File: config.mk
export PLATFORM = ihp-sg13g2
export DESIGN_NAME = parking_input_conditioner_flat
export DESIGN_NICKNAME = d
export VERILOG_FILES = /design/src/rtl/parking_input_conditioner_if.sv /design/src/rtl/parking_input_conditioner.sv /design/src/flat_wrapper.sv
export SDC_FILE = /design/constraint.sdc
export NUM_CORES = 1
export LEC_CHECK = 0
export ABC_AREA = 1
export ABC_CLOCK_PERIOD_IN_PS = 3900
export BUFFER_PORTS_ARGS = -buffer_cell sg13g2_buf_2
export CAP_MARGIN = 20
export CORE_ASPECT_RATIO = 2
export CORE_MARGIN = 17
export CORE_UTILIZATION = 35
export DETAILED_ROUTE_END_ITERATION = 16
export GPL_TIMING_DRIVEN = 0
export MAX_ROUTING_LAYER = Metal4
export SLEW_MARGIN = 30
export SYNTH_ARGS = -nofsm -noshare
export SYNTH_HDL_FRONTEND = slang
export SYNTH_SLANG_ARGS = --single-unit
export TNS_END_PERCENT = 20
File: constraint.sdc
create_clock -name clk -period 3.9 [get_ports clk]
set_input_delay 0.585 -clock clk [delete_from_list [all_inputs] [get_ports clk]]
set_output_delay 0.585 -clock clk [all_outputs]
set_load 0.02 [all_outputs]
File: src/rtl/parking_input_conditioner_if.sv
// Switch-side signal bundle for the parking input conditioner: raw switches in,
// conditioned one-cycle events out.
interface parking_input_conditioner_if;
    logic       car_enter_raw;
    logic       car_exit_raw;
    logic [2:0] car_sel_raw;
    logic       car_enter;
    logic       car_exit;
    logic [2:0] car_sel;
    logic       sel_error;
    logic       busy;

    modport master (
        output car_enter_raw, car_exit_raw, car_sel_raw,
        input  car_enter, car_exit, car_sel, sel_error, busy
    );

    modport slave (
        input  car_enter_raw, car_exit_raw, car_sel_raw,
        output car_enter, car_exit, car_sel, sel_error, busy
    );
endinterface

File: src/rtl/parking_input_conditioner.sv
// Synchronizes and debounces the parking switches, then turns each press into one event pulse.
// Optional macro SEL_ONEHOT_CHECK_EN rejects non-one-hot slot selects with a sel_error pulse.
module parking_input_conditioner #(
    parameter int unsigned DEBOUNCE_CYCLES = 16,
    parameter int unsigned CNT_W           = 20
) (
    input logic                        clk,
    input logic                        reset,
    parking_input_conditioner_if.slave bus
);

    localparam logic [CNT_W-1:0] CntMax = CNT_W'(DEBOUNCE_CYCLES - 1);

    typedef enum logic [1:0] {StIdle, StCapture, StIssue, StWaitRel} state_e;

    logic [4:0]       raw;
    logic [4:0]       sync1_q, sync2_q, deb_q;
    logic [CNT_W-1:0] cnt_q [5];

    state_e     state_q;
    logic       is_enter_q;
    logic       car_enter_q, car_exit_q, sel_error_q, busy_q;
    logic [2:0] car_sel_q;

    logic       deb_enter, deb_exit;
    logic [2:0] deb_sel;

    // Bit order: [0] enter, [1] exit, [4:2] slot select.
    assign raw       = {bus.car_sel_raw, bus.car_exit_raw, bus.car_enter_raw};
    assign deb_enter = deb_q[0];
    assign deb_exit  = deb_q[1];
    assign deb_sel   = deb_q[4:2];

    always_ff @(posedge clk) begin
        if (reset) begin
            sync1_q <= '0;
            sync2_q <= '0;
            deb_q   <= '0;
            for (int i = 0; i < 5; i++) cnt_q[i] <= '0;
        end else begin
            sync1_q <= raw;
            sync2_q <= sync1_q;
            for (int i = 0; i < 5; i++) begin
                if (sync2_q[i] == deb_q[i]) begin
                    cnt_q[i] <= '0;
                end else if (cnt_q[i] == CntMax) begin
                    deb_q[i] <= sync2_q[i];
                    cnt_q[i] <= '0;
                end else begin
                    cnt_q[i] <= cnt_q[i] + 1'b1;
                end
            end
        end
    end

    // Outputs are registered: the pulse set on the CAPTURE edge is visible for the ISSUE cycle.
    always_ff @(posedge clk) begin
        if (reset) begin
            state_q     <= StIdle;
            is_enter_q  <= 1'b0;
            car_enter_q <= 1'b0;
            car_exit_q  <= 1'b0;
            car_sel_q   <= 3'b000;
            sel_error_q <= 1'b0;
            busy_q      <= 1'b0;
        end else begin
            car_enter_q <= 1'b0;
            car_exit_q  <= 1'b0;
            sel_error_q <= 1'b0;
            unique case (state_q)
                StIdle: begin
                    if (deb_enter ^ deb_exit) begin
                        state_q    <= StCapture;
                        is_enter_q <= deb_enter;
                        busy_q     <= 1'b1;
                    end else if (deb_enter && deb_exit) begin
                        state_q <= StWaitRel;
                        busy_q  <= 1'b1;
                    end
                end
                StCapture: begin
                    car_sel_q <= deb_sel;
                    state_q   <= StIssue;
`ifdef SEL_ONEHOT_CHECK_EN
                    // deb_sel is exactly the value being captured into car_sel on this edge.
                    if (!$onehot(deb_sel)) begin
                        sel_error_q <= 1'b1;
                    end else begin
                        car_enter_q <= is_enter_q;
                        car_exit_q  <= ~is_enter_q;
                    end
`else
                    car_enter_q <= is_enter_q;
                    car_exit_q  <= ~is_enter_q;
`endif
                end
                StIssue: begin
                    state_q <= StWaitRel;
                end
                StWaitRel: begin
                    if (!deb_enter && !deb_exit) begin
                        state_q <= StIdle;
                        busy_q  <= 1'b0;
                    end
                end
                default: begin
                    state_q <= StIdle;
                    busy_q  <= 1'b0;
                end
            endcase
        end
    end

    assign bus.car_enter = car_enter_q;
    assign bus.car_exit  = car_exit_q;
    assign bus.car_sel   = car_sel_q;
    assign bus.sel_error = sel_error_q;
    assign bus.busy      = busy_q;

endmodule

File: src/flat_wrapper.sv
// flat-port wrapper written by rule: the top's interface ports become plain ports
module parking_input_conditioner_flat 
#(
    parameter int unsigned DEBOUNCE_CYCLES = 16,
    parameter int unsigned CNT_W           = 20
)
  (clk, reset, bus_car_enter_raw, bus_car_exit_raw, bus_car_sel_raw, bus_car_enter, bus_car_exit, bus_car_sel, bus_sel_error, bus_busy);
  parking_input_conditioner_if bus_i ();
  input logic clk;
  input logic reset;
  input wire logic [$bits(bus_i.car_enter_raw)-1:0] bus_car_enter_raw;
  input wire logic [$bits(bus_i.car_exit_raw)-1:0] bus_car_exit_raw;
  input wire logic [$bits(bus_i.car_sel_raw)-1:0] bus_car_sel_raw;
  output wire logic [$bits(bus_i.car_enter)-1:0] bus_car_enter;
  output wire logic [$bits(bus_i.car_exit)-1:0] bus_car_exit;
  output wire logic [$bits(bus_i.car_sel)-1:0] bus_car_sel;
  output wire logic [$bits(bus_i.sel_error)-1:0] bus_sel_error;
  output wire logic [$bits(bus_i.busy)-1:0] bus_busy;
  assign bus_i.car_enter_raw = bus_car_enter_raw;
  assign bus_i.car_exit_raw = bus_car_exit_raw;
  assign bus_i.car_sel_raw = bus_car_sel_raw;
  assign bus_car_enter = bus_i.car_enter;
  assign bus_car_exit = bus_i.car_exit;
  assign bus_car_sel = bus_i.car_sel;
  assign bus_sel_error = bus_i.sel_error;
  assign bus_busy = bus_i.busy;
  parking_input_conditioner #(.DEBOUNCE_CYCLES(DEBOUNCE_CYCLES), .CNT_W(CNT_W)) u_core (.clk(clk), .reset(reset), .bus(bus_i));
endmodule
After elaboration in Yosys (flattened, before gate mapping)
Memories as Yosys holds them, arrays and structs flattened.
Index checks and enable logic that the tools add are counted.
{"block": "totals", "output_inout_bits": 7, "mem_bits_rw": 100, "reg_bits": 24, "input_bits": 7, "mem_bits_ro": 0, "word_cells": 152, "memories": 1, "latchBits": 0}
{"block": "classes", "magnitude_cmp": 0, "bitwise": 23, "shifts": 0, "eq_ne": 15, "muxes": 80, "n_addsub": 5, "mul": 0, "reduce_logical": 15, "div_mod_pow": 0}
{"name": "u_core.cnt_q", "words": 5, "word_bits": 20, "read_ports": 5, "rd_ports_with_merged_regs": 0, "wr": 5, "line_no": "parking_input_conditioner.sv:18", "source": "logic [CNT_W-1:0] cnt_q [5];"}
{"op": "$mux W20", "count": 15}
{"op": "$add A20 B1 Y20 const B", "count": 5}
{"op": "$eq A20 B4 Y1 const B", "count": 5}
{"op": "$mux W1", "count": 60}
{"op": "$or A1 B1 Y1", "count": 15}
{"op": "$reduce_and A2 Y1", "count": 7}
{"op": "$pmux W2 S4", "count": 1}
{"op": "$not A1 Y1", "count": 7}
{"op": "$mux W2", "count": 3}
{"op": "$eq A1 B1 Y1", "count": 5}
{"op": "$eq A2 B2 Y1 const B", "count": 2}
{"op": "$ne A3 B1 Y1 const B", "count": 1}
{"op": "$reduce_and A3 Y1", "count": 1}
{"op": "$eq A2 B1 Y1 const B", "count": 1}
{"op": "$logic_and A1 B1 Y1", "count": 2}
{"op": "$logic_not A1 Y1", "count": 2}
{"op": "$logic_not A2 Y1", "count": 1}
{"op": "$ne A2 B1 Y1 const B", "count": 1}
{"op": "$pmux W1 S2", "count": 1}
{"op": "$reduce_bool A2 Y1", "count": 1}
{"op": "$reduce_or A2 Y1", "count": 1}
{"op": "$xor A1 B1 Y1", "count": 1}

Longest topological paths before layout
Gate-level depths: netlist of the first run.
An unclocked memory read counts as a cell.
{"block": "logic_depth", "word_depth": 8, "mapped_depth": 11, "depth_no_buf": 11}

Worst setup path before layout of the first run
OpenSTA, ideal clock, no wires.
{"block": "synth_timing", "kind": "flip-flop to flip-flop", "start": "mem u_core.cnt_q[3][2]", "end": "mem u_core.cnt_q[3][19]", "path_stages_with_launch": 12, "setup_time_ps": 119, "path_buffers": 0, "synth_period_minus_slack_ps": 1617, "path_slack_ps": 2283, "arrival_time_ps": 1498, "t_required_ps": 3781, "cell_sequence": "dfrbpq_1 -> inv_8 -> nor3_2 -> nand4_1 -> nor3_2 -> nand4_1 -> nor3_2 -> nand3_1 -> nor3_2 -> nand2_2 -> nand2b_2 -> nor2b_2"}
{"item": "from (decl)", "line_no": "parking_input_conditioner.sv:18"}

==> results.json, run 1 <==
{
  "routabilityCongestion": 0.581,
  "postSynthAreaPerCell_um2": 16.4,
  "yosysUniqueCellTypes": 22,
  "final_cell_count_no_fill": 825,
  "tightest_slew_ns": 0.267,
  "mostFrequentLayoutCells": "dfrbpq_1, tiehi, nor2_1",
  "finalNetCount": 830,
  "cp.required_ns": 4.14,
  "finClkSkew_ns": 0.00579,
  "nWellTaps": 0,
  "min_period_ns": 1.92,
  "slew_viol_final": 0,
  "failed_checks": "max-fanout violations",
  "hpwl_mm": 10.0,
  "cts_setup_buffers": 0,
  "fin_util_pct": 44.8,
  "drt-total-wl_mm": 13.6,
  "relSlewSlack_pct": 89.3,
  "overflow": 0,
  "power_density_nw_per_um2": 268,
  "fmax_mhz": 520,
  "portBuffers": 11,
  "cts.sinks": 124,
  "synth-seq-cells": 124,
  "wl_per_cell_um": 16.5,
  "crit_type": "reg2reg",
  "cts_made_buffers": 49,
  "syn_inst": 626,
  "drcViolationCount": 0,
  "end_kind": "flip-flop",
  "dpl_cell_area_um2": 11300,
  "final_hold_viol_count": 0,
  "grt_max_degree": 17,
  "maxCapViolations": 0,
  "cts_resized": 0,
  "hold_buffers": 0,
  "yosysWarnings": 1,
  "clkLatencyLatePin_ns": 0.36,
  "cts_tree": "built",
  "hp-class": "reg2reg",
  "grt.total_usage_pct": 6.31,
  "drt-initial-drc-count": 204,
  "cts_root_buf": "buf_8",
  "outcome": "complete, but fails checks",
  "grt_pass1_vias": 4118,
  "cp_max_fo": 5,
  "die-width_um": 155,
  "core-area_um2": 28700,
  "initial_core_util_pct": 35.7,
  "crit_arrival_ns": 2.17,
  "start_kind": "flip-flop",
  "vias_per_cell": 4.99,
  "postLayoutCellArea_um2": 12900,
  "synthToLayoutAreaGrowth_pct": 25.4,
  "htreeDepth": 5,
  "clk_path_buf_depth": 3,
  "setup_viol": 0,
  "drv_fanout": 1,
  "p_leak_nw": 1040,
  "die_area_um2": 42800,
  "clk_pin_slew_ns": 0.02,
  "drive_gt1_share_pct": 12.2,
  "antenna_left": 0,
  "io_pins": 14,
  "num_rows": 63,
  "syn_area_um2": 10300,
  "dp_cells": 772,
  "max-vdd-ir-drop_mv": 8.83,
  "yosysSeqAreaShare_pct": 59.2,
  "antenna_found_initial": 0,
  "grt_first_pass_wirelength_mm": 23.2,
  "n_antenna_cell": 0,
  "rsz0062_at_grt": "no",
  "dieHeight_um": 276,
  "num_vias": 4120,
  "dr.pass1.iters": 4,
  "period_share_pct": 49.3,
  "setup_tns_ns": 0
}
[flip-flops by register name (all words and copies together), names as in the netlist]
name / cells
u_core.bus.car_enter: 1
u_core.state_q: 2
u_core.cnt_q: 100
u_core.bus.car_exit: 1
u_core.sync2_q: 5
u_core.is_enter_q: 1
u_core.bus.car_sel: 3
u_core.sync1_q: 5
u_core.deb_q: 5
u_core.bus.busy: 1
[path summary, 6_finish.rpt]
| kind | start | to | slack (ns) | cells past startpoint |
|---|---|---|---|---|
| min | u_core.sync1_q[3]$_SDFF_PP0_ | u_core.sync2_q[3]$_SDFF_PP0_ | 0.25 | 1 |
| max reg2reg | u_core.cnt_q[4][0]$_SDFF_PN0_ | u_core.cnt_q[4][19]$_SDFF_PN0_ | 1.98 | 11 |
| max | u_core.cnt_q[4][0]$_SDFF_PN0_ | u_core.cnt_q[4][19]$_SDFF_PN0_ | 1.98 | 11 |
| min reg2reg | u_core.sync1_q[3]$_SDFF_PP0_ | u_core.sync2_q[3]$_SDFF_PP0_ | 0.25 | 1 |
[report_power, final]
group | internal (mW) | total, mW | switching [mW]
Sequential | 1.73 | 1.73 | 0.00204
Clock | 1.22 | 1.69 | 0.472
Combinational | 0.00707 | 0.0311 | 0.0240
[layout make-up]
type | instances | area (µm²)
multi-input combinational | 393 | 3540
clock inverter | 4 | 21.8
tie | 125 | 907
fill | 1772 | 15800
clock buffer | 49 | 1500
sequential | 124 | 6070
buffer | 14 | 102
inverter | 93 | 519
timing repair buffer | 23 | 187
[worst max-delay path, cell delays in order, from the launching register on]
cell      delay [ns]
dfrbpq_1        0.20
nand2_2         0.08
nor3_2          0.15
nand4_1         0.23
nor3_2          0.17
nand4_1         0.22
nor3_2          0.16
nand3_1         0.20
nor3_2          0.17
nand2_2         0.09
nand2b_2        0.04
nor2b_2         0.09
[Yosys cell counts, drive strengths merged]
master / n / share of area (%)
or4: 1 / 0.14
nor4: 14 / 1.5
inv: 93 / 5.1
a21oi: 9 / 0.80
buf: 14 / 0.99
o21ai: 15 / 1.3
nor2b: 29 / 2.7
nand3: 16 / 1.4
nand2: 46 / 3.6
nor2: 123 / 8.7
nand4: 15 / 1.6
nor3: 113 / 11
tielo: 1 / 0.071
dfrbpq: 124 / 59
tiehi: 1 / 0.071
nand2b: 7 / 0.88
and2: 5 / 0.44
[kinds of logic (layout without fill, tap and decap cells)]
family,count (synthesis),count (layout),share of synthesized area (%)
AOI/OAI and AO/OA,24,24,2.12
buffers and inverters,107,183,6.05
DFF,124,124,59.2
other,2,125,0.142
and+or+nand+nor,369,369,32.4
[per-layer routing]
layer   global-route usage (%)  routed length [µm]  vias to the layer above
Metal1                       -                   -                     2417
Metal2                    13.1                8570                     1641
Metal3                    5.92                4640                       62
Metal4                  0.0415                 396                        0
Metal5                       -                   0                        -
[stage by stage]
step / power, mW / worst slack, ns / hold WS [ns]
global placement: 1.77 / 1.98 / 0.249
detailed placement: 1.78 / 1.71 / 0.248
floorplan: 1.77 / 2.28 / 0.245
finish: 3.45 / 1.98 / 0.254
CTS: 3.48 / 1.97 / 0.254
global route: 3.55 / 1.67 / 0.262
(Power assumes the default switching activity.)
==> inputs of run 2 (changes only) <==
--- a/config.mk
+++ b/config.mk
@@ -6,7 +6,7 @@
 export NUM_CORES = 1
 export LEC_CHECK = 0
 export ABC_AREA = 1
-export ABC_CLOCK_PERIOD_IN_PS = 3900
+export ABC_CLOCK_PERIOD_IN_PS = 2000
 export BUFFER_PORTS_ARGS = -buffer_cell sg13g2_buf_2
 export CAP_MARGIN = 20
 export CORE_ASPECT_RATIO = 2
==> constraint.sdc (replaced) <==
create_clock -name clk -period 2 [get_ports clk]
set_input_delay 0.3 -clock clk [delete_from_list [all_inputs] [get_ports clk]]
set_output_delay 0.3 -clock clk [all_outputs]
set_load 0.02 [all_outputs]
==> run 2 against run 1 <==
  * The flow finishes with violations (max-fanout violations, negative setup slack)
  * Hold slack lost 0.17 ns
  * Register-to-register slack lost 2.0 ns
  * Count of clock-buffer cells in the layout is the same
  * Setup slack lost 2.0 ns
  * Die area is the same
  * Routed wire length grew 11%
  * Non-clock buffer count grew 73
  * Largest cell class unchanged
==> results.json, run 2 (synthesized netlist as in run 1, its figures left out) <==
{
  "outcome": "complete, but fails checks",
  "failed_checks": "max-fanout violations, negative setup slack",
  "tightest_slew_ns": 0.266,
  "postLayoutCellArea_um2": 13400,
  "overflow": 0,
  "crit_family": "buffers and inverters",
  "max-vdd-ir-drop_mv": 18.2,
  "portBuffers": 11,
  "grt_first_pass_wirelength_mm": 23.2,
  "r2r-end": "u_core.cnt_q[4][8]$_SDFF_PN0_",
  "routabilityCongestion": 0.581,
  "io_pins": 14,
  "num_vias": 4484,
  "period_share_pct": 101,
  "clkLatencyLatePin_ns": 0.36,
  "regToRegSetupSlack_ns": -0.02,
  "fmax_mhz": 496,
  "crit_slowest_cell": "dfrbpq_1",
  "crit_arrival_ns": 2.25,
  "power_density_nw_per_um2": 503,
  "maxCapViolations": 0,
  "end_kind": "flip-flop",
  "largest_register": "u_core.cnt_q",
  "grt_pass1_vias": 4118,
  "setup_viol": 1,
  "hpwl_mm": 10.0,
  "die-width_um": 155,
  "dr.pass1.iters": 4,
  "whs_endpoint": "u_core.sync1_q[3]$_SDFF_PP0_",
  "start_kind": "flip-flop",
  "vias_per_cell": 4.99,
  "slowest_delay_ns": 0.19,
  "cp.required_ns": 2.24,
  "antenna_left": 0,
  "htreeDepth": 5,
  "drive_gt1_share_pct": 11.9,
  "cts_root_buf": "buf_8",
  "dpl_cell_area_um2": 11300,
  "grt.total_usage_pct": 6.31,
  "timing.critical_path.buf_inv": 15,
  "slew_viol_final": 0,
  "mostFrequentLayoutCells": "tiehi, dfrbpq_1, nor2_1",
  "rr_worst_depth": 20,
  "crit_top_cell": "buf_1",
  "final_common_cell": "tiehi",
  "hold_buffers": 0,
  "relSlewSlack_pct": 89.4,
  "drv_fanout": 1,
  "clk_pin_slew_ns": 0.02,
  "drcViolationCount": 0,
  "nWellTaps": 0,
  "timing.rr.start": "u_core.cnt_q[4][1]$_SDFF_PN0_",
  "core-area_um2": 28700,
  "cts_made_buffers": 49,
  "dp_slack_ns": 0.0832,
  "grt_max_degree": 17,
  "dp_cells": 772,
  "p_leak_nw": 1020,
  "drt-initial-drc-count": 237,
  "dieHeight_um": 276,
  "fin_ws_ns": -0.0165,
  "num_rows": 63,
  "final_hold_viol_count": 0,
  "finClkSkew_ns": 0.00687,
  "antenna_found_initial": 0,
  "die_area_um2": 42800,
  "cp_cell_sequence": "nand2_2 -> nor3_2 -> nand4_1 -> buf_2 -> nor3_2 -> buf_1 -> buf_1 -> buf_1 -> buf_1 -> buf_1 -> buf_1 -> buf_1 -> buf_1 -> buf_1 -> buf_1 -> buf_1 -> buf_1 -> buf_1 -> buf_1 -> nor3_1",
  "crit_type": "reg2reg",
  "largest_register_ffs": 100,
  "cts_tree": "built",
  "drt-total-wl_mm": 15.1,
  "worstHoldStart": "bus_car_sel_raw[1]",
  "finalNetCount": 903,
  "cp_max_fo": 5,
  "n_antenna_cell": 0,
  "initial_core_util_pct": 35.7,
  "clk_path_buf_depth": 3,
  "min_path_cells": 2,
  "synthToLayoutAreaGrowth_pct": 30.7,
  "min_period_ns": 2.02,
  "final_cell_count_no_fill": 898,
  "cts.sinks": 124,
  "hp-class": "in2reg",
  "rsz0062_at_grt": "yes",
  "wl_per_cell_um": 16.9
}
[run 2: cell count changes in the layout (fill, tap and decap cells not counted), sizes merged]
cell,delta
buf,+73
[run 2: timing repair]
| action | 4_1_cts | 5_1_grt |
|---|---|---|
| setup buffers | 0 | 73 |
| resized for setup | 0 | 2 |
| endpoints found under the setup margin | 0 | 16 |
[run 2: how the worst max path moves through the flow]
stage                                  startpoint                        endpoint  slack (ns)  cells past startpoint
floorplan           u_core.cnt_q[3][2]$_SDFF_PN0_  u_core.cnt_q[3][19]$_SDFF_PN0_        0.38                     11
global placement    u_core.cnt_q[0][0]$_SDFF_PN0_  u_core.cnt_q[0][19]$_SDFF_PN0_        0.10                     11
detailed placement  u_core.cnt_q[1][0]$_SDFF_PN0_  u_core.cnt_q[1][19]$_SDFF_PN0_        0.08                     11
CTS                 u_core.cnt_q[1][0]$_SDFF_PN0_  u_core.cnt_q[1][19]$_SDFF_PN0_        0.07                     11
global route        u_core.cnt_q[4][1]$_SDFF_PN0_   u_core.cnt_q[4][8]$_SDFF_PN0_       -0.21                     20
finish              u_core.cnt_q[4][1]$_SDFF_PN0_   u_core.cnt_q[4][8]$_SDFF_PN0_       -0.02                     20
[run 2: cell type report]
class | count | area [µm²]
clock buffers | 49 | 1500
repair buffers | 96 | 724
tie cells | 125 | 907
clock inverters | 4 | 21.8
plain buffers | 14 | 102
multi-input cells | 393 | 3550
flip-flops and latches | 124 | 6080
fillers | 1739 | 15300
inverters | 93 | 519
[run 2: routing by layer]
layer   share of wire [%]  wire, µm  vias up  GRT usage, %
Metal1                  -         -     2568             -
Metal2                 63      9540     1812          13.1
Metal3                 33      4950      104          5.92
Metal4                4.3       658        0        0.0415
Metal5                  0         0        -             -
[run 2: power by group]
group          switching, mW  total, mW  internal [mW]
clock                  0.925       3.30           2.37
combinational         0.0472     0.0610         0.0138
sequential           0.00395       3.38           3.37
total                  0.976       6.74           5.76
[run 2: metrics by stage]
step	hold WS (ns)	util, %	power (mW)	setup TNS [ns]
after floorplan	0.245	-	3.45	0
after global placement	0.249	39.2	3.46	0
after detailed placement	0.248	39.5	3.46	0
after CTS	0.0656	44.8	6.78	0
after global routing	0.0518	46.7	6.92	-0.679
final	0.0891	46.7	6.74	-0.0165
